--- config.mk ---
export PLATFORM = asap7
export DESIGN_NAME = uart_cmd_sequencer
export DESIGN_NICKNAME = d
export VERILOG_FILES = /design/src/rtl/uart_cmd_sequencer.sv
export SDC_FILE = /design/constraint.sdc
export NUM_CORES = 1
export LEC_CHECK = 0
export ABC_AREA = 1
export BUFFER_PORTS_ARGS = -buffer_cell BUFx3_ASAP7_75t_R
export CORE_ASPECT_RATIO = 1.25
export CORE_MARGIN = 0.75
export CORE_UTILIZATION = 62
export CORNER = WC
export DETAILED_ROUTE_END_ITERATION = 12
export PLACE_DENSITY_LB_ADDON = 0.15
export SLEW_MARGIN = 20
export SYNTH_ARGS = -nofsm -noshare
export SYNTH_HDL_FRONTEND = slang
export SYNTH_SLANG_ARGS = --single-unit
--- constraint.sdc ---
# times in ps, capacitances in fF
create_clock -name clock -period 770 [get_ports clock]
set_clock_uncertainty 15 [all_clocks]
set_input_delay 154 -clock clock [delete_from_list [all_inputs] [get_ports clock]]
set_output_delay 154 -clock clock [all_outputs]
set_load 2 [all_outputs]
--- src/rtl/uart_cmd_sequencer.sv ---
// uart_cmd_sequencer
// Parses ASCII frames "<A><op><B><term>" arriving byte-by-byte from the UART
// receiver and hands one decoded command to the calculator core over a
// valid/ready handshake. Malformed or overlong frames are discarded with a
// one-cycle frame_error_o pulse.
// Optional feature: define UART_CMD_TIMEOUT_EN to discard a frame whose
// next byte does not arrive within TIMEOUT_MS milliseconds.
module uart_cmd_sequencer #(
    parameter int OPERAND_WIDTH   = 16,
    parameter int MAX_DIGITS      = 4,
    parameter int CLOCK_FREQUENCY = 50000000,
    parameter int TIMEOUT_MS      = 100
) (
    input  logic                     clock,
    input  logic                     reset_n,
    input  logic [7:0]               byte_data_i,
    input  logic                     byte_ready_i,
    output logic                     cmd_valid_o,
    input  logic                     cmd_ready_i,
    output logic [OPERAND_WIDTH-1:0] operand_a_o,
    output logic [OPERAND_WIDTH-1:0] operand_b_o,
    output logic [1:0]               opcode_o,
    output logic                     frame_error_o,
    output logic                     busy_o
);

    localparam int CNT_WIDTH = $clog2(MAX_DIGITS + 1);

    typedef enum logic [1:0] {
        IDLE  = 2'd0,
        OPA   = 2'd1,
        OPB   = 2'd2,
        ISSUE = 2'd3
    } state_t;

    state_t                   state_q, state_d;
    logic [OPERAND_WIDTH-1:0] accA_q, accA_d;
    logic [OPERAND_WIDTH-1:0] accB_q, accB_d;
    logic [CNT_WIDTH-1:0]     cnt_q, cnt_d;
    logic [1:0]               opPending_q, opPending_d;
    logic [1:0]               opcode_q, opcode_d;
    logic [OPERAND_WIDTH-1:0] operandA_q, operandA_d;
    logic [OPERAND_WIDTH-1:0] operandB_q, operandB_d;
    logic                     cmdValid_q, cmdValid_d;
    logic                     frameError_q, frameError_d;

`ifdef UART_CMD_TIMEOUT_EN
    localparam int TIMEOUT_LIMIT = CLOCK_FREQUENCY / 1000 * TIMEOUT_MS;
    localparam int TIMER_WIDTH   = $clog2(TIMEOUT_LIMIT + 1);
    logic [TIMER_WIDTH-1:0] timer_q, timer_d;
`endif

    logic                     isDigit;
    logic                     isOp;
    logic                     isTerm;
    logic                     isSpace;
    logic [1:0]               opFromByte;
    logic [OPERAND_WIDTH-1:0] digitVal;
    logic [OPERAND_WIDTH-1:0] accANext;
    logic [OPERAND_WIDTH-1:0] accBNext;
    logic                     cntFull;

    // Classify the incoming byte and precompute the decimal shift-in for both accumulators
    always_comb begin
        isDigit    = (byte_data_i >= 8'h30) && (byte_data_i <= 8'h39);
        isSpace    = (byte_data_i == 8'h20);
        isTerm     = (byte_data_i == 8'h0D) || (byte_data_i == 8'h3D);
        isOp       = 1'b1;
        opFromByte = 2'd0;
        case (byte_data_i)
            8'h2B:   opFromByte = 2'd0;
            8'h2D:   opFromByte = 2'd1;
            8'h2A:   opFromByte = 2'd2;
            8'h2F:   opFromByte = 2'd3;
            default: isOp = 1'b0;
        endcase
        // the low nibble of an ASCII digit is its value; multiply-by-ten wraps silently
        digitVal = {{(OPERAND_WIDTH-4){1'b0}}, byte_data_i[3:0]};
        accANext = (accA_q << 3) + (accA_q << 1) + digitVal;
        accBNext = (accB_q << 3) + (accB_q << 1) + digitVal;
        cntFull  = (cnt_q == CNT_WIDTH'(MAX_DIGITS));
    end

    // Next-state logic: frame parsing, command issue and the discard path
    always_comb begin
        state_t procState;
        logic   discard;

        state_d      = state_q;
        accA_d       = accA_q;
        accB_d       = accB_q;
        cnt_d        = cnt_q;
        opPending_d  = opPending_q;
        opcode_d     = opcode_q;
        operandA_d   = operandA_q;
        operandB_d   = operandB_q;
        cmdValid_d   = cmdValid_q;
        frameError_d = 1'b0;
        procState    = state_q;
        discard      = 1'b0;

        // a completing handshake lets a same-cycle byte start the next frame
        if (state_q == ISSUE && cmdValid_q && cmd_ready_i) begin
            cmdValid_d = 1'b0;
            state_d    = IDLE;
            procState  = IDLE;
        end

        if (byte_ready_i && !isSpace) begin
            case (procState)
                IDLE: begin
                    if (isDigit) begin
                        accA_d  = digitVal;
                        cnt_d   = CNT_WIDTH'(1);
                        state_d = OPA;
                    end else begin
                        discard = 1'b1;
                    end
                end
                OPA: begin
                    if (isDigit) begin
                        if (cntFull) begin
                            discard = 1'b1;
                        end else begin
                            accA_d = accANext;
                            cnt_d  = cnt_q + CNT_WIDTH'(1);
                        end
                    end else if (isOp) begin
                        opPending_d = opFromByte;
                        cnt_d       = '0;
                        accB_d      = '0;
                        state_d     = OPB;
                    end else begin
                        discard = 1'b1;
                    end
                end
                OPB: begin
                    if (isDigit) begin
                        if (cntFull) begin
                            discard = 1'b1;
                        end else begin
                            accB_d = accBNext;
                            cnt_d  = cnt_q + CNT_WIDTH'(1);
                        end
                    end else if (isTerm && cnt_q != '0) begin
                        operandA_d = accA_q;
                        operandB_d = accB_q;
                        opcode_d   = opPending_q;
                        cmdValid_d = 1'b1;
                        state_d    = ISSUE;
                    end else begin
                        discard = 1'b1;
                    end
                end
                ISSUE: begin
                    // pending command is kept; only the stray byte is reported
                    frameError_d = 1'b1;
                end
                default: begin
                    discard = 1'b1;
                end
            endcase
        end

`ifdef UART_CMD_TIMEOUT_EN
        // the gap timer only runs while a frame is partially received
        if (state_q == OPA || state_q == OPB) begin
            if (byte_ready_i) begin
                timer_d = '0;
            end else if (timer_q == TIMER_WIDTH'(TIMEOUT_LIMIT)) begin
                timer_d = '0;
                discard = 1'b1;
            end else begin
                timer_d = timer_q + TIMER_WIDTH'(1);
            end
        end else begin
            timer_d = '0;
        end
`endif

        if (discard) begin
            frameError_d = 1'b1;
            state_d      = IDLE;
            accA_d       = '0;
            accB_d       = '0;
            cnt_d        = '0;
`ifdef UART_CMD_TIMEOUT_EN
            timer_d      = '0;
`endif
        end
    end

    // State and output registers with synchronous active-low reset
    always_ff @(posedge clock) begin
        if (!reset_n) begin
            state_q      <= IDLE;
            accA_q       <= '0;
            accB_q       <= '0;
            cnt_q        <= '0;
            opPending_q  <= '0;
            opcode_q     <= '0;
            operandA_q   <= '0;
            operandB_q   <= '0;
            cmdValid_q   <= 1'b0;
            frameError_q <= 1'b0;
`ifdef UART_CMD_TIMEOUT_EN
            timer_q      <= '0;
`endif
        end else begin
            state_q      <= state_d;
            accA_q       <= accA_d;
            accB_q       <= accB_d;
            cnt_q        <= cnt_d;
            opPending_q  <= opPending_d;
            opcode_q     <= opcode_d;
            operandA_q   <= operandA_d;
            operandB_q   <= operandB_d;
            cmdValid_q   <= cmdValid_d;
            frameError_q <= frameError_d;
`ifdef UART_CMD_TIMEOUT_EN
            timer_q      <= timer_d;
`endif
        end
    end

    assign cmd_valid_o   = cmdValid_q;
    assign operand_a_o   = operandA_q;
    assign operand_b_o   = operandB_q;
    assign opcode_o      = opcode_q;
    assign frame_error_o = frameError_q;
    assign busy_o        = (state_q != IDLE);

endmodule

--- asap7_excerpts/config.mk ---
# Some lines of asap7/config.mk
# The design's config.mk overrides what is set with ?=.
export DONT_USE_CELLS          = *x1p*_ASAP7* *xp*_ASAP7*
export DONT_USE_CELLS          += SDF* ICG*
export PLACE_DENSITY ?= 0.60
export MIN_ROUTING_LAYER       ?= M2
export MIN_CLK_ROUTING_LAYER   ?= M4
export MAX_ROUTING_LAYER       ?= M7
--- asap7_excerpts/tech.lef ---
# Some lines of asap7/lef/asap7_tech_1x_201209.lef
LAYER M1
  TYPE ROUTING ;
  DIRECTION VERTICAL ;
  PITCH 0.036 ;
  WIDTH 0.018 ;
END M1
LAYER M2
  TYPE ROUTING ;
  DIRECTION HORIZONTAL ;
  WIDTH 0.018 ;
  PITCH 0.045 0.036 ;
END M2
LAYER M3
  TYPE ROUTING ;
  DIRECTION VERTICAL ;
  PITCH 0.036 ;
  WIDTH 0.018 ;
END M3
LAYER M4
  TYPE ROUTING ;
  DIRECTION HORIZONTAL ;
  PITCH 0.048 ;
  WIDTH 0.024 ;
END M4
LAYER M5
  TYPE ROUTING ;
  DIRECTION VERTICAL ;
  PITCH 0.048 ;
  WIDTH 0.024 ;
END M5
LAYER M6
  TYPE ROUTING ;
  DIRECTION HORIZONTAL ;
  PITCH 0.064 ;
  WIDTH 0.032 ;
END M6
LAYER M7
  TYPE ROUTING ;
  DIRECTION VERTICAL ;
  PITCH 0.064 ;
  WIDTH 0.032 ;
  TYPE ROUTING ;
  DIRECTION VERTICAL ;
END M7
# Some lines of asap7/lef/asap7sc7p5t_28_R_1x_220121a.lef
SITE asap7sc7p5t
  CLASS CORE ;
  SIZE 0.054 BY 0.270 ;
END asap7sc7p5t
--- asap7_excerpts/setRC.tcl ---
# Some lines of asap7/setRC.tcl
# Resistance in kohm and capacitance in fF, per um of wire. Final timing uses extracted values instead.
set_layer_rc -layer M2 -resistance 4.62311E-02 -capacitance 1.84542E-01
set_layer_rc -layer M3 -resistance 3.63251E-02 -capacitance 1.53955E-01
set_layer_rc -layer M4 -resistance 2.03083E-02 -capacitance 1.89434E-01
set_layer_rc -layer M5 -resistance 1.93005E-02 -capacitance 1.71593E-01
set_layer_rc -layer M6 -resistance 1.18619E-02 -capacitance 1.76146E-01
set_layer_rc -layer M7 -resistance 1.25311E-02 -capacitance 1.47030E-01
set_wire_rc -signal -resistance 3.23151E-02 -capacitance 1.73323E-01
set_wire_rc -clock -resistance 5.13971E-02 -capacitance 1.44549E-01
--- asap7_excerpts/cells.lib ---
/* Parts of the Liberty data used for synthesis and timing (excerpt, values as in the source).
   Cells: for some kinds of gate, the type with the most total area after synthesis of the first
   run. It also covers part of the worst setup path after layout of the first run. Delay tables are
   given for some arcs of that path. Further tables are examples, with their first few index points
   only. All files have the units and conditions of the first. Other cells, attributes and tables
   are omitted. */
/* asap7/lib/NLDM/asap7sc7p5t_INVBUF_RVT_SS_nldm_220122.lib.gz */
library (asap7sc7p5t_INVBUF_RVT_SS_nldm_211120) {
  delay_model : table_lookup;
  capacitive_load_unit (1,ff);
  leakage_power_unit : "1pW";
  time_unit : "1ps";
  voltage_unit : "1V";
  nom_temperature : 100;
  nom_voltage : 0.63;
  operating_conditions (PVT_0P63V_100C) {
    process : 1;
    temperature : 100;
    voltage : 0.63;
  }
  lu_table_template (delay_template_7x7_x1) {
    variable_1 : input_net_transition;
    variable_2 : total_output_net_capacitance;
  }
  cell (INVx1_ASAP7_75t_R) {
    area : 0.04374;
    pin (Y) {
      direction : output;
      function : "!A";
      timing () {
        related_pin : "A";
        timing_sense : negative_unate;
        timing_type : combinational;
        cell_fall (delay_template_7x7_x1) {
          index_1 ("5, 10, 20, 40, 80, 160, 320");
          index_2 ("0.72, 1.44, 2.88, 5.76, 11.52, 23.04, 46.08");
          values ( \
            "8.10077, 11.6397, 18.61, 32.5206, 60.4052, 116.053, 227.272", \
            "10.0385, 13.475, 20.5114, 34.4091, 62.2385, 117.783, 229.035", \
            "13.3213, 17.2632, 24.2587, 38.2193, 66.037, 121.527, 232.688", \
            "17.9629, 23.5335, 31.9242, 45.8725, 73.6283, 129.002, 240.03", \
            "24.2246, 32.2549, 44.0278, 61.344, 89.3587, 144.255, 254.776", \
            "32.7812, 43.8698, 60.0924, 84.6722, 119.795, 176.055, 286.655", \
            "43.8774, 59.4999, 82.2933, 116.631, 166.354, 236.966, 349.355" \
          );
        }
      }
    }
    pin (A) {
      direction : input;
      capacitance : 0.578766;
    }
  }
}
/* asap7/lib/NLDM/asap7sc7p5t_SEQ_RVT_SS_nldm_220123.lib */
library (asap7sc7p5t_SEQ_RVT_SS_nldm_220123) {
  lu_table_template (delay_template_7x7) {
    variable_1 : input_net_transition;
    variable_2 : total_output_net_capacitance;
  }
  power_lut_template (passive_power_template_7x1) {
    variable_1 : input_transition_time;
  }
  cell (DFFHQNx1_ASAP7_75t_R) {
    area : 0.2916;
    leakage_power () {
      value : 3148.24;
    }
    pin (QN) {
      direction : output;
      function : "IQN";
      timing () {
        related_pin : "CLK";
        timing_sense : non_unate;
        timing_type : rising_edge;
        cell_rise (delay_template_7x7) {
          index_1 ("5, 10, 20, 40, 80, 160, 320");
          index_2 ("0.72, 1.44, 2.88, 5.76, 11.52, 23.04, 46.08");
          values ( \
            "68.8935, 76.5347, 89.0468, 110.158, 148.157, 222.098, 369.315", \
            "70.7005, 78.3365, 90.8545, 111.962, 149.964, 223.905, 371.122", \
            "74.3807, 82.0118, 94.5251, 115.641, 153.635, 227.579, 374.803", \
            "81.1795, 88.81, 101.323, 122.435, 160.434, 234.392, 381.591", \
            "91.51, 99.1698, 111.686, 132.8, 170.79, 244.732, 391.961", \
            "106.218, 113.873, 126.389, 147.51, 185.513, 259.439, 406.666", \
            "126.752, 134.408, 146.944, 168.06, 206.058, 280.033, 427.459" \
          );
        }
      }
    }
    pin (CLK) {
      direction : input;
      capacitance : 0.446638;
      internal_power () {
        when : "(!D * !QN)";
        fall_power (passive_power_template_7x1) {
          index_1 ("5, 10, 20");
          values ( \
            "0.451302, 0.449199, 0.445102" \
          );
        }
      }
    }
    pin (D) {
      direction : input;
      capacitance : 0.524726;
    }
    ff (IQN,IQNN) {
      clocked_on : "CLK";
      next_state : "!D";
    }
  }
}
/* asap7/lib/NLDM/asap7sc7p5t_SIMPLE_RVT_SS_nldm_211120.lib.gz */
library (asap7sc7p5t_SIMPLE_RVT_SS_nldm_211120) {
  lu_table_template (delay_template_7x7_x1) {
    variable_1 : input_net_transition;
    variable_2 : total_output_net_capacitance;
  }
  cell (FAx1_ASAP7_75t_R) {
    area : 0.20412;
    pin (CON) {
      direction : output;
      function : "(!A * !B) + (!A * !CI) + (!B * !CI)";
    }
    pin (SN) {
      direction : output;
      function : "(A * B * !CI) + (A * !B * CI) + (!A * B * CI) + (!A * !B * !CI)";
      timing () {
        related_pin : "CI";
        timing_sense : non_unate;
        timing_type : combinational;
        cell_fall (delay_template_7x7_x1) {
          index_1 ("5, 10, 20, 40, 80, 160, 320");
          index_2 ("0.72, 1.44, 2.88, 5.76, 11.52, 23.04, 46.08");
          values ( \
            "56.3075, 78.4025, 122.069, 209.16, 383.219, 730.511, 1426.14", \
            "57.432, 79.6795, 123.472, 210.857, 384.517, 732.077, 1427.81", \
            "60.3118, 82.4697, 126.206, 213.681, 387.4, 735.113, 1430.65", \
            "65.8908, 87.9102, 131.954, 219.556, 393.274, 741.069, 1436.54", \
            "77.0041, 100.168, 144.873, 230.908, 405.218, 752.861, 1448.42", \
            "93.9464, 120.632, 168.31, 255.408, 429.187, 776.924, 1472.21", \
            "116.048, 148.639, 206.048, 303.409, 480.23, 825.524, 1520.3" \
          );
        }
      }
    }
    pin (A) {
      direction : input;
      capacitance : 1.68142;
    }
    pin (B) {
      direction : input;
      capacitance : 1.83977;
    }
    pin (CI) {
      direction : input;
      capacitance : 1.3961;
    }
  }
  cell (NAND2x1_ASAP7_75t_R) {
    area : 0.08748;
    leakage_power () {
      value : 1019.9;
    }
    pin (Y) {
      direction : output;
      function : "(!A) + (!B)";
    }
    pin (A) {
      direction : input;
      capacitance : 0.924899;
    }
    pin (B) {
      direction : input;
      capacitance : 0.924444;
    }
  }
  cell (NOR2x1_ASAP7_75t_R) {
    area : 0.08748;
    leakage_power () {
      value : 1352.53;
    }
    pin (Y) {
      direction : output;
      function : "(!A * !B)";
    }
    pin (A) {
      direction : input;
      capacitance : 0.940205;
    }
    pin (B) {
      direction : input;
      capacitance : 0.955654;
    }
  }
}
Word-level counts from Yosys, hierarchy flattened:

Index checks and enable logic that the tools add are counted.

* $add $sub $neg: 5
* equal/unequal tests: 20
* reductions and logical operators: 20
* magnitude comparators: 2
* muxes and demuxes: 41
* bitwise operators: 2

Operators by type and width (count)
* two-way mux 16 bit: 7
* one-hot mux 16 bit (2 select lines): 2
* equality test 8 x 6 -> 1 bit (second input constant): 6
* adder 16 bit: 2
* adder 16 x 4 -> 16 bit: 2
* two-way mux 1 bit: 16
* two-way mux 3 bit: 5
* two-way mux 2 bit: 7
* inequality test 2 bit (second input constant): 7
* one-hot mux 2 bit (3 select lines): 2
* AND reduction 5 bit: 2
* one-hot mux 3 bit (3 select lines): 1
* equality test 8 x 4 -> 1 bit (second input constant): 1
* >= comparator 8 x 6 -> 1 bit (second input constant): 1
* <= comparator 8 x 6 -> 1 bit (second input constant): 1
* AND reduction 4 bit: 2
* equality test 2 bit (second input constant): 3
* AND reduction 6 bit: 1
* nonzero test 2 bit: 3
* nonzero test 3 bit: 2
* logical AND 1 bit: 5
* OR reduction 4 bit: 1
* adder 3 x 1 -> 3 bit (second input constant): 1
* equality test 3 bit (second input constant): 1
* 8 further kinds: 9

* register bits: 75
* logic and storage cells: 100

Longest topological paths before layout:

Gate-level depths: netlist of the first run.

* depth after elaboration: 8
* depth in mapped cells: 12
* mapped depth without buffers: 12

Worst setup path before layout of the first run:

Ideal clock, no wire load.

* path kind: in2reg
* start: input byte_data_i[3]
* end: register accA_q[12]
* data required time: 725.0 ps
* stages: 11
* arrival time: 588.5 ps
* path slack: 136.5 ps
* library setup time: 30.0 ps
* cell sequence: INVx3 > FAx1 > FAx1 > INVx1 > OAI21x1 > OAI21x1 > AOI21x1 > OAI21x1 > AOI21x1 > OAI21x1 > AOI21x1

* longest elaborated chain between the ends: 8
* elaborated cells between the ends (all ways): 31
* classes of those cells: add/sub (1); order compare (2); eq/ne (9); mux (11); reduce/logical (8)

RTL lines
* start: declaration: line 16 `input logic [7:0] byte_data_i,`
* equality test 8 x 6 -> 1 bit (tied with other cells): line 70 `case (byte_data_i)`
* OR reduction 4 bit (no line) or logical OR 1 bit (tied branches)
* two-way mux 1 bit or logical AND 1 bit (tied branches): line 70, 145
* two-way mux 1 bit, on equally long branches: line 128, 145
* two-way mux 1 bit, on equally long branches: line 121, 138
* one-hot mux 1 bit (3 select lines): line 110 `case (procState)`
* two-way mux 1 bit: line 109 `if (byte_ready_i && !isSpace) begin`
* OR reduction 2 bit (no line)
* end signal: assignment: line 197 `accA_q <= '0;`
* end signal: assignment: line 211 `accA_q <= accA_d;`
* end: declaration: line 37 `logic [OPERAND_WIDTH-1:0] accA_q, accA_d;`

Several ways; a longest one is shown, not always the timed one. The select of a mux whose other input is x is not followed.
A chain may end at the register's enable or synchronous reset.

Final worst setup path of the first run:

* start: register accA_q[2]
* end: register accA_q[12]

* longest elaborated chain between the ends: 5

RTL lines
* adder 16 bit: line 79 `accANext = (accA_q << 3) + (accA_q << 1) + digitVal;`
* adder 16 x 4 -> 16 bit: line 79
* two-way mux 16 bit: line 122 `if (cntFull) begin`
* two-way mux 16 bit: line 121 `if (isDigit) begin`
* one-hot mux 16 bit (2 select lines): line 110

No other way between the ends. The select of a mux whose other input is x is not followed.

Use of the excerpt's cells after synthesis of the first run:

Cells by type
* DFFHQNx1: count 75, total area 21.870 um^2
* NOR2x1: count 93, total area 8.136 um^2
* NAND2x1: count 90, total area 7.873 um^2
* INVx1: count 136, total area 5.949 um^2
* FAx1: count 4, total area 0.816 um^2
* other types (28): count 376, total area 44.411 um^2
* total: count 774, total area 89.055 um^2

Worst setup path after layout of the first run, arc by arc:

Extracted parasitics: loads include the wires, and delays are computed at the effective capacitance, not at the whole load.

* path kind: reg2reg
* launch clock arrival: 93.8 ps

Arc by arc
* DFFHQNx1: timing arc CLK -> QN, edge in and out rise -> rise, input wire delay 0.0 ps, slew at the input 36.1 ps, fanout 4, load capacitance 4.55 fF, cell delay 112.0 ps
* FAx1: timing arc CI -> SN, edge in and out rise -> fall, input wire delay 0.7 ps, slew at the input 84.1 ps, fanout 3, load capacitance 3.68 fF, cell delay 168.8 ps
* FAx1: timing arc B -> CON, edge in and out fall -> rise, input wire delay 0.4 ps, slew at the input 176.0 ps, fanout 3, load capacitance 2.37 fF, cell delay 100.1 ps
* INVx1: timing arc A -> Y, edge in and out rise -> fall, input wire delay 0.1 ps, slew at the input 128.2 ps, fanout 1, load capacitance 1.31 fF, cell delay 37.4 ps
* OAI21x1: timing arc B -> Y, edge in and out fall -> rise, input wire delay 0.1 ps, slew at the input 41.2 ps, fanout 1, load capacitance 0.93 fF, cell delay 18.7 ps
* OAI21x1: timing arc A2 -> Y, edge in and out rise -> fall, input wire delay 0.1 ps, slew at the input 30.0 ps, fanout 3, load capacitance 3.11 fF, cell delay 28.1 ps
* AOI21x1: timing arc A2 -> Y, edge in and out fall -> rise, input wire delay 0.3 ps, slew at the input 40.5 ps, fanout 2, load capacitance 1.90 fF, cell delay 31.3 ps
* OAI21x1: timing arc A2 -> Y, edge in and out rise -> fall, input wire delay 0.1 ps, slew at the input 41.1 ps, fanout 2, load capacitance 2.05 fF, cell delay 25.9 ps
* AOI21x1: timing arc A2 -> Y, edge in and out fall -> rise, input wire delay 0.2 ps, slew at the input 30.7 ps, fanout 1, load capacitance 1.36 fF, cell delay 25.4 ps
* OAI21x1: timing arc B -> Y, edge in and out rise -> fall, input wire delay 0.1 ps, slew at the input 51.7 ps, fanout 1, load capacitance 1.06 fF, cell delay 25.4 ps
* AOI21x1: timing arc A2 -> Y, edge in and out fall -> rise, input wire delay 0.1 ps, slew at the input 26.5 ps, fanout 1, load capacitance 0.59 fF, cell delay 19.2 ps

* arrival time: 688.2 ps
* data required time: 826.9 ps
* path slack: 138.7 ps

==> results of run 1 <==
## sequential cells by signal, indices dropped and copies added (netlist names)
signal and flops:
cnt_q 3, accA_q 16, operand_b_o 16, cmd_valid_o 1
state_q 2, operand_a_o 16, frame_error_o 1, accB_q 16
opcode_o 2, opPending_q 2
## layer usage
metal | share of wire [%] | vias up | routed length [um] | GRT usage [%]
M4 | 6.6 | 48 | 104 | 2.24
M2 | 38 | 3250 | 595 | 23.6
M3 | 53 | 222 | 838 | 24.1
M6 | 0 | 0 | 0 | 0
M7 | 0 | - | 0 | 0
M5 | 2.3 | 0 | 37 | 2.82
M1 | - | 2491 | - | -
## power groups by stage
stage	logic (mW)	registers (mW)	clock network (mW)
2_1_floorplan	0.0134	0.0945	0
3_3_place_gp	0.0147	0.0945	0
3_5_place_dp	0.0148	0.0945	0
4_1_cts	0.0149	0.0907	0.0847
5_1_grt	0.0155	0.0906	0.0877
6_report	0.0149	0.0907	0.0842
## layout make-up
cell class                      count  area, sq um  area share, %
Clock buffer                       16         2.55           2.65
Inverter                          141         6.25           6.49
Multi-Input combinational cell    530         58.2           60.4
Sequential cell                    75         21.9           22.7
Tap cell                           98         2.86           2.97
Timing Repair Buffer               53         4.65           4.83
## critical path, cell delays in order (launching register included)
cell and delay, ps:
DFFHQNx1 112, FAx1 169, FAx1 100, INVx1 37
OAI21x1 19, OAI21x1 28, AOI21x1 31, OAI21x1 26
AOI21x1 25, OAI21x1 25, AOI21x1 19
## logic make-up (layout without fill, tap and decap cells)
family          Yosys count  after routing  share of synthesized area [%]
compound gates          209            209                           25.9
fa+ha+maj                 6              6                           1.21
buf+inv                 169            210                           10.1
simple gates            248            248                           26.2
flops                    75             75                           24.6
xor+xnor                 67             67                           12.1
## cells in the final DEF, fill, tap and decap left out, types with 5 or more instances in the layout
| cell | n |
|---|---|
| NOR3x1 | 6 |
| NAND3x1 | 7 |
| DFFHQNx1 | 75 |
| NAND2x1 | 90 |
| BUFx4 | 9 |
| AND3x1 | 10 |
| AOI22x1 | 13 |
| BUFx2 | 5 |
| AOI21x1 | 58 |
| XOR2x2 | 45 |
| AND2x2 | 20 |
| OA21x2 | 76 |
| NOR2x1 | 93 |
| BUFx3 | 49 |
| OAI21x1 | 38 |
| AO21x1 | 22 |
| XNOR2x2 | 22 |
| INVx1 | 136 |
| OR3x1 | 7 |
## path summary, 6_finish.rpt
check,startpoint,end,slack (ps),depth (start not counted)
max,accA_q[2],accA_q[12],139,10
min,operand_a_o[1],operand_a_o[1],63,1
max reg2reg,accA_q[2],accA_q[12],139,10
min reg2reg,operand_a_o[1],operand_a_o[1],63,1
## metrics by stage
step                      worst slack, ps  hold WS, ps  cell area [sq um]
after floorplan                       137         60.6               89.1
after global placement               61.9         63.4               93.8
after detailed placement             49.0         64.3               93.8
after CTS                             147         64.4               96.4
after global routing                  120         67.4               96.4
final                                 139         63.5               96.4
==> summary.md, run 1 <==
| Metric | Value |
|---|---|
| Via-per-instance ratio | ~6.6 |
| Fin. Hold Viols | 0 |
| Tot Pwr | between 150 and 200 uW |
| Finish-stage setup viols | 0 |
| Final HPWL DP | about 1200 um |
| Cell with the most instances after synthesis | INVx1 |
| Setup TNS | 0 ps |
| Status | finished clean |
| CP max FO | 4 |
| Post-synth top area share | between 20% and 30% |
| Synthesized Nets | 790 |
| Clk slew on worst S/H paths | between 30 and 40 ps |
| Sw Share | around 21% |
| Clock tree sinks | 75 |
| Synth area leaders | DFFHQNx1 25%, NOR2x1 9.1%, NAND2x1 8.8% |
| Worst-Margin Slew | ~210 ps |
| Synth warnings | 1 |
| Mapped Area | 89.1 sq um |
| PortBufs | 48 |
| Drt wl/cell | around 1.7 um |
| Leakage power | around 1300 nW |
| Fraction of layout cells with a size suffix above 1 | between 30% and 40% |
| Synth Flop Type | DFFHQNx1 |
| Initial Util | between 60% and 70% |
| Crit path kind | reg2reg |
| Tcrit/Tclk final | between 80% and 90% |
| Max Freq | ~1600 MHz |
| Fin cells | between 900 and 1000 |
| GRT overflow | 0 |
| Slew HR | about a third |
| Sequential area share after synthesis | ~25% |
| Resized cells post-CTS | 0 |
| Core area | around 140 sq um |
| Count of pins over their slew limit | 0 |
| CP arrival | about 700 ps |
| Initial DRC count | 65 |
| Vias in the first global route | just under 6000 |
| GPL Wtd Cong | ~0.57 |
| Gr usage total | between 10% and 20% |
| Height of the chip | 14.9 um |
| Clock power share | 44.3% |
| Post-route ant nets | 0 |
| Synth-to-Final Area Change | 8.22% |
| Synth cell types | 33 |
| Post-Syn Instances | between 700 and 800 |
| Worst Setup Start Kind | flip-flop |
| CTS tree | built |
| Bufs on Longest Clock Path | 2 |
| Worst-skew pair later-pin latency | ~95 ps |
| Filler cell count | ~760 |
| H-tree depth | 3 |
| Syn Area/Cell | around 0.12 sq um |
| Max-Cap Viols | 0 |
| DRC Markers | 0 |
| Async set-reset flop share out of synthesis | 0% |
| Shortest period the worst path allows | 631 ps |
| Number of diodes | 0 |
| Crit. End Element | flip-flop |
| Wirelength, routed | 1580 um |
| Sw power | 40.8 uW |
| First-pass GRT wire length | around 2600 um |
| Site Rows | just under 50 |
| TritonCTS buffer count | 9 |
| Critical Path RT | between 800 and 900 ps |
| Fin util | 68.1% |
| Top post-synthesis cells by count | 136 x INVx1, 93 x NOR2x1, 90 x NAND2x1, 76 x OA21x2, 75 x DFFHQNx1 |
| Root Driver | BUFx4 |
| CTS Hold Buffers Added | 0 |
| Die area | between 150 and 200 sq um |
| Yosys reg bits | 75 |
| Flop pwr share | between 40% and 50% |
| Yosys top cell by area | DFFHQNx1 |
| Chip width | 12.2 um |
| Power Internal | 148 uW |
| Fin nets | slightly above 800 |
| Post-CTS setup buffers | 0 |
| Largest net degree at the start of global routing | 38 |
| DR pass1 iterations | 3 |
| Worst vdd ir | 0.00181 V |
| RSZ-0062 raised after global routing | false |
| Placed Cells | 897 |
| Routed vias | 6011 |
| PD cells | between 1500 and 2000 mW/mm^2 |
| Combinational share of power | around 7.9% |
| Top Ports | 49 |
| Type of the worst min-delay path | reg2reg |
No activity file was read; power rests on OpenSTA's default activity.
==> run 2, diff against run 1 <==
clock period = 590 ps   (was 770 ps; I/O delays follow)
==> summary.md, run 2 (synthesized netlist as in run 1, its figures left out) <==
| Metric | Value |
|---|---|
| Pre-CTS setup slack | -53.6 ps |
| Shortest period the worst path allows | roughly 550 ps |
| M4 WL | approximately 96 um |
| DRC Markers | 0 |
| Clock tree sinks | 75 |
| CTS Hold Buffers Added | 0 |
| Synth-to-Final Area Change | 9.17% |
| Routed wl M3 | 853 um |
| Fin. Hold Viols | 0 |
| M2 WL | roughly 600 um |
| First-pass GRT wire length | 2660 um |
| CP max FO | 4 |
| Critical Path RT | roughly 650 ps |
| Worst Setup Start Kind | flip-flop |
| CP arrival | 606 ps |
| Finish-stage setup viols | 0 |
| GRT overflow | 0 |
| Final WS setup | a little under 40 ps |
| Number of diodes | 0 |
| PD cells | 2270 mW/mm^2 |
| Worst-skew pair later-pin latency | approximately 93 ps |
| Leakage power | ~1300 nW |
| Count of pins over their slew limit | 0 |
| Worst Path Buf+Inv | 1 |
| Final Cell Area | 97.2 sq um |
| Clk slew on worst S/H paths | between 30 and 40 ps |
| R2r startpoint | accB_q[0] |
| Final HPWL DP | about 1300 um |
| Wirelength, routed | between 1500 and 2000 um |
| Post-route ant nets | 0 |
| Top Ports | a little under 50 |
| Height of the chip | around 15 um |
| Top Family by Delay on Critical Path | adder cells |
| RSZ-0062 raised after global routing | false |
| Gr usage total | between 10 and 15% |
| CTS tree | built |
| Tcrit/Tclk final | between 90 and 100% |
| Routed vias | between 6000 and 7000 |
| Tot Pwr | ~220 uW |
| Fin nets | 844 |
| Initial DRC count | 83 |
| Largest net degree at the start of global routing | 38 |
| CP max stage delay | between 100 and 150 ps |
| GPL Wtd Cong | ~0.58 |
| PortBufs | between 40 and 50 |
| Worst vdd ir | 0.00174 V |
| Crit path kind | reg2reg |
| Resized cells post-CTS | 0 |
| Die area | 182 sq um |
| Setup TNS | 0 ps |
| Chip width | 12.2 um |
| Crit. End Element | flip-flop |
| Drt wl/cell | approximately 1.7 um |
| Status | finished clean |
| Slowest library cell on the worst path | DFFHQNx1 |
| Commonest cells after routing, fill and taps aside | 136 x INVx1, 93 x NOR2x1, 90 x NAND2x1 |
| Type of the worst min-delay path | in2reg |
| Worst hold endpoint | accB_q[0] |
| Fraction of layout cells with a size suffix above 1 | about a third |
| Commonest non-fill, non-tap cell in the layout | INVx1 |
| Worst-Margin Slew | about 160 ps |
| FF-to-FF path depth | 9 |
| Hold Startpoint | byte_data_i[0] |
| Via-per-instance ratio | around 6.5 |
| Vias in the first global route | 5942 |
| Fin util | 68.7% |
| Placed inst area | approximately 95 sq um |
| Slew HR | 49.4% |
| Max Freq | about 1800 MHz |
| Max-Cap Viols | 0 |
| R2R Path End | accB_q[10] |
| Site Rows | just under 50 |
| Hold depth | 3 |
| DR pass1 iterations | 2 |
| FF-to-FF setup slack | approximately 39 ps |
| H-tree depth | 3 |
| Bufs on Longest Clock Path | 2 |
| TritonCTS buffer count | 9 |
| CP dominant cell by count | AOI21x1 |
| Core area | 141 sq um |
| Initial Util | a little over three fifths |
| Root Driver | BUFx4 |
| CP Cell Sequence | FAx1 > BUFx3 > FAx1 > AOI21x1 > AOI21x1 > OAI21x1 > AND2x2 > OR3x1 > AOI21x1 |
## run 2: cell types whose count changed in the layout (fill, tap and decap cells not counted), sizes merged
cell	delta
BUF	+16
INV	+2
## run 2: what timing repair did
item	4_1_cts	5_1_grt
hold endpoints to repair	0	0
pin swaps	1	1
setup endpoints to repair	4	5
setup buffers	1	1
## run 2: metal layers
metal	share of wire [%]	track usage, %
M5	2.2	2.86
M6	0	0
M4	6.1	1.91
M3	54	24.3
M7	0	0
M2	38	24.0
## run 2: worst min-delay path: stages
cell and delay, ps:
BUFx3 29, NAND2x1 22, AOI21x1 14
## run 2: how the worst max path moves through the flow
stage	startpoint	end	slack, ps	cells past startpoint
2_1_floorplan	byte_data_i[3]	accA_q[12]	12	11
3_3_place_gp	byte_data_i[3]	accB_q[10]	-44	10
3_5_place_dp	byte_data_i[3]	accA_q[12]	-54	12
4_1_cts	accB_q[0]	accB_q[10]	3	8
5_1_grt	accA_q[2]	accA_q[12]	17	11
6_report	accB_q[0]	accB_q[10]	39	9
## run 2: cell type report
type | instances | area [sq um]
Fill cell | 792 | 44.2
Clock inverter | 2 | 0.175
Sequential cell | 75 | 21.9
Multi-Input combinational cell | 530 | 58.2
Inverter | 141 | 6.25
Tap cell | 98 | 2.86
Clock buffer | 14 | 1.63
Timing Repair Buffer | 71 | 6.24
## run 2: metrics by stage
step / hold WS, ps / instances
after floorplan: 60.6 / 774
after global placement: 63.9 / 913
after detailed placement: 65.7 / 913
after CTS: 48.5 / 930
after global routing: 46.4 / 931
final: 50.7 / 931
## run 2: report_power, final
group	internal (mW)	switching, mW
Clock	0.0400	0.0425
Combinational	0.00820	0.0104
Sequential	0.118	0.000167
Total	0.166	0.0530
==> run 3, diff against run 2 <==
==> constraint.sdc (replaced) <==
# times in ps, capacitances in fF
create_clock -name clock -period 590 [get_ports clock]
set_clock_uncertainty 15 [all_clocks]
set_input_delay 88.5 -clock clock [delete_from_list [all_inputs] [get_ports clock]]
set_output_delay 88.5 -clock clock [all_outputs]
set_load 2 [all_outputs]
==> summary.md, run 3 (synthesized netlist as in run 1, its figures left out) <==
| Metric | Value |
|---|---|
| Height of the chip | about 15 um |
| Resized cells post-CTS | 0 |
| WHS | 24.0 ps |
| DRC Markers | 0 |
| Commonest non-fill, non-tap cell in the layout | INVx1 |
| Fraction of layout cells with a size suffix above 1 | 32.2% |
| PortBufs | 48 |
| Largest net degree at the start of global routing | 38 |
| RSZ-0062 raised after global routing | false |
| Via-per-instance ratio | roughly 6.5 |
| Core area | between 100 and 150 sq um |
| CTS tree | built |
| Flop pwr share | approximately 56% |
| Root Driver | BUFx4 |
| Max-Cap Viols | 0 |
| Power Internal | approximately 160 uW |
| Sw Share | roughly 24% |
| Bufs on Longest Clock Path | 2 |
| CP arrival | 604 ps |
| Vias in the first global route | roughly 6000 |
| FF-to-FF path depth | 9 |
| PD cells | ~2200 mW/mm^2 |
| Worst Setup Start Kind | flip-flop |
| CP dominant cell by count | AOI21x1 |
| Hold depth | 3 |
| GRT overflow | 0 |
| Number of diodes | 0 |
| Fin. Hold Viols | 0 |
| Routed vias | slightly above 6000 |
| Gr usage total | between 10% and 20% |
| Worst-Margin Slew | between 150 and 200 ps |
| Post-route ant nets | 0 |
| Placed inst area | approximately 95 sq um |
| Slowest library cell on the worst path | FAx1 |
| CP max stage delay | approximately 110 ps |
| Top Ports | 49 |
| Combinational share of power | under 10% |
| Synth-to-Final Area Change | 9.20% |
| FF-to-FF setup slack | 42 ps |
| Slew HR | a little over half |
| Site Rows | slightly below 50 |
| Chip width | approximately 12 um |
| Worst hold endpoint | accB_q[0] |
| Drt wl/cell | 1.71 um |
| Initial DRC count | 62 |
| First-pass GRT wire length | roughly 2700 um |
| R2R Path End | accB_q[10] |
| Filler cell count | between 700 and 800 |
| Commonest cells after routing, fill and taps aside | 136 x INVx1, 93 x NOR2x1, 90 x NAND2x1 |
| CP Cell Sequence | FAx1 > BUFx3 > FAx1 > AOI21x1 > AOI21x1 > OAI21x1 > AND2x2 > OR3x1 > AOI21x1 |
| Sw power | around 50 uW |
| Worst vdd ir | between 0.001 and 0.0015 V |
| Die area | roughly 180 sq um |
| GPL Wtd Cong | between 0.5 and 0.6 |
| R2r startpoint | accB_q[0] |
| Crit. End Element | flip-flop |
| Final HPWL DP | around 1300 um |
| Clk slew on worst S/H paths | 36 ps |
| CP max FO | 4 |
| DR pass1 iterations | 4 |
| CTS Hold Buffers Added | 0 |
| Status | finished clean |
| Clock power share | roughly a third |
| H-tree depth | 3 |
| Final Cell Area | around 97 sq um |
| Hold Startpoint | byte_data_i[0] |
| Clock tree sinks | 75 |
| Wirelength, routed | 1590 um |
| Max Freq | approximately 1800 MHz |
| Fin nets | between 800 and 900 |
| Crit path kind | reg2reg |
| Finish-stage setup viols | 0 |
| Leakage power | 1350 nW |
| Setup TNS | 0 ps |
| Worst-skew pair later-pin latency | between 90 and 100 ps |
| Count of pins over their slew limit | 0 |
| Critical Path RT | between 600 and 700 ps |
| TritonCTS buffer count | 9 |
| Initial Util | 63.0% |
| Tot Pwr | about 210 uW |
| Tcrit/Tclk final | ~93% |
| Shortest period the worst path allows | between 500 and 600 ps |
| Type of the worst min-delay path | in2reg |
run 3: changes by cell type in the layout (fill, tap and decap cells not counted):
cell,previous run,this run
BUFx4f,2,3
BUFx2,15,18
BUFx6f,3,5
BUFx3,52,51
BUFx10,2,0
INVx5,1,0
run 3: per-stage QoR:
step / util (%) / cells / setup slack, ps
2_1_floorplan: - / 774 / 22.0
3_3_place_gp: 67.5 / 914 / -35.6
3_5_place_dp: 67.5 / 914 / -43.8
4_1_cts: 68.7 / 933 / 44.9
5_1_grt: 68.7 / 933 / 20.9
6_report: 68.7 / 933 / 42.1
run 3: worst max path at each step:
stage | to | startpoint
floorplan | accA_q[12] | byte_data_i[3]
global placement | accA_q[12] | byte_data_i[3]
detailed placement | accB_q[10] | byte_data_i[3]
CTS | accB_q[10] | accB_q[0]
global route | accB_q[10] | accB_q[0]
finish | accB_q[10] | accB_q[0]
run 3: cell type report:
type / count / area (sq um) / share of cell area, %
clock inverters: 1 / 0.0729 / 0.0750
flip-flops and latches: 75 / 21.9 / 22.5
repair buffers: 73 / 6.52 / 6.70
clock buffers: 15 / 1.49 / 1.53
well taps: 98 / 2.86 / 2.94
multi-input cells: 530 / 58.2 / 59.8
inverters: 141 / 6.25 / 6.43
run 3: critical path, delay by kind of cell, from the launching register on:
kind | cells | cell delay [ps]
adder cells (fa/ha/maj) | 2 | 157
AO/OA/AOI/OAI | 4 | 124
flip-flops | 1 | 104
AND/OR/NAND/NOR | 2 | 83
buffers and inverters | 1 | 43
run 3: per-layer routing:
layer | vias up | share of wire [%] | wire length, um | GRT usage (%)
M1 | 2530 | - | - | -
M2 | 3252 | 37 | 590 | 23.0
M3 | 210 | 55 | 875 | 25.4
M4 | 48 | 5.7 | 91 | 2.27
M5 | 0 | 2.2 | 35 | 2.64
M6 | 0 | 0 | 0 | 0
M7 | - | 0 | 0 | 0
run 3: power by group through the flow:
stage / Sequential, mW / Clock, mW / Combinational, mW
finish: 0.118 / 0.0736 / 0.0204
global route: 0.118 / 0.0783 / 0.0214
CTS: 0.118 / 0.0740 / 0.0205
detailed placement: 0.123 / 0 / 0.0201
global placement: 0.123 / 0 / 0.0200
floorplan: 0.123 / 0 / 0.0172
run 3: repair_timing:
action                                  CTS  global route
setup buffers                             3             0
endpoints found under the setup margin    5             0
hold endpoints to repair                  0             0
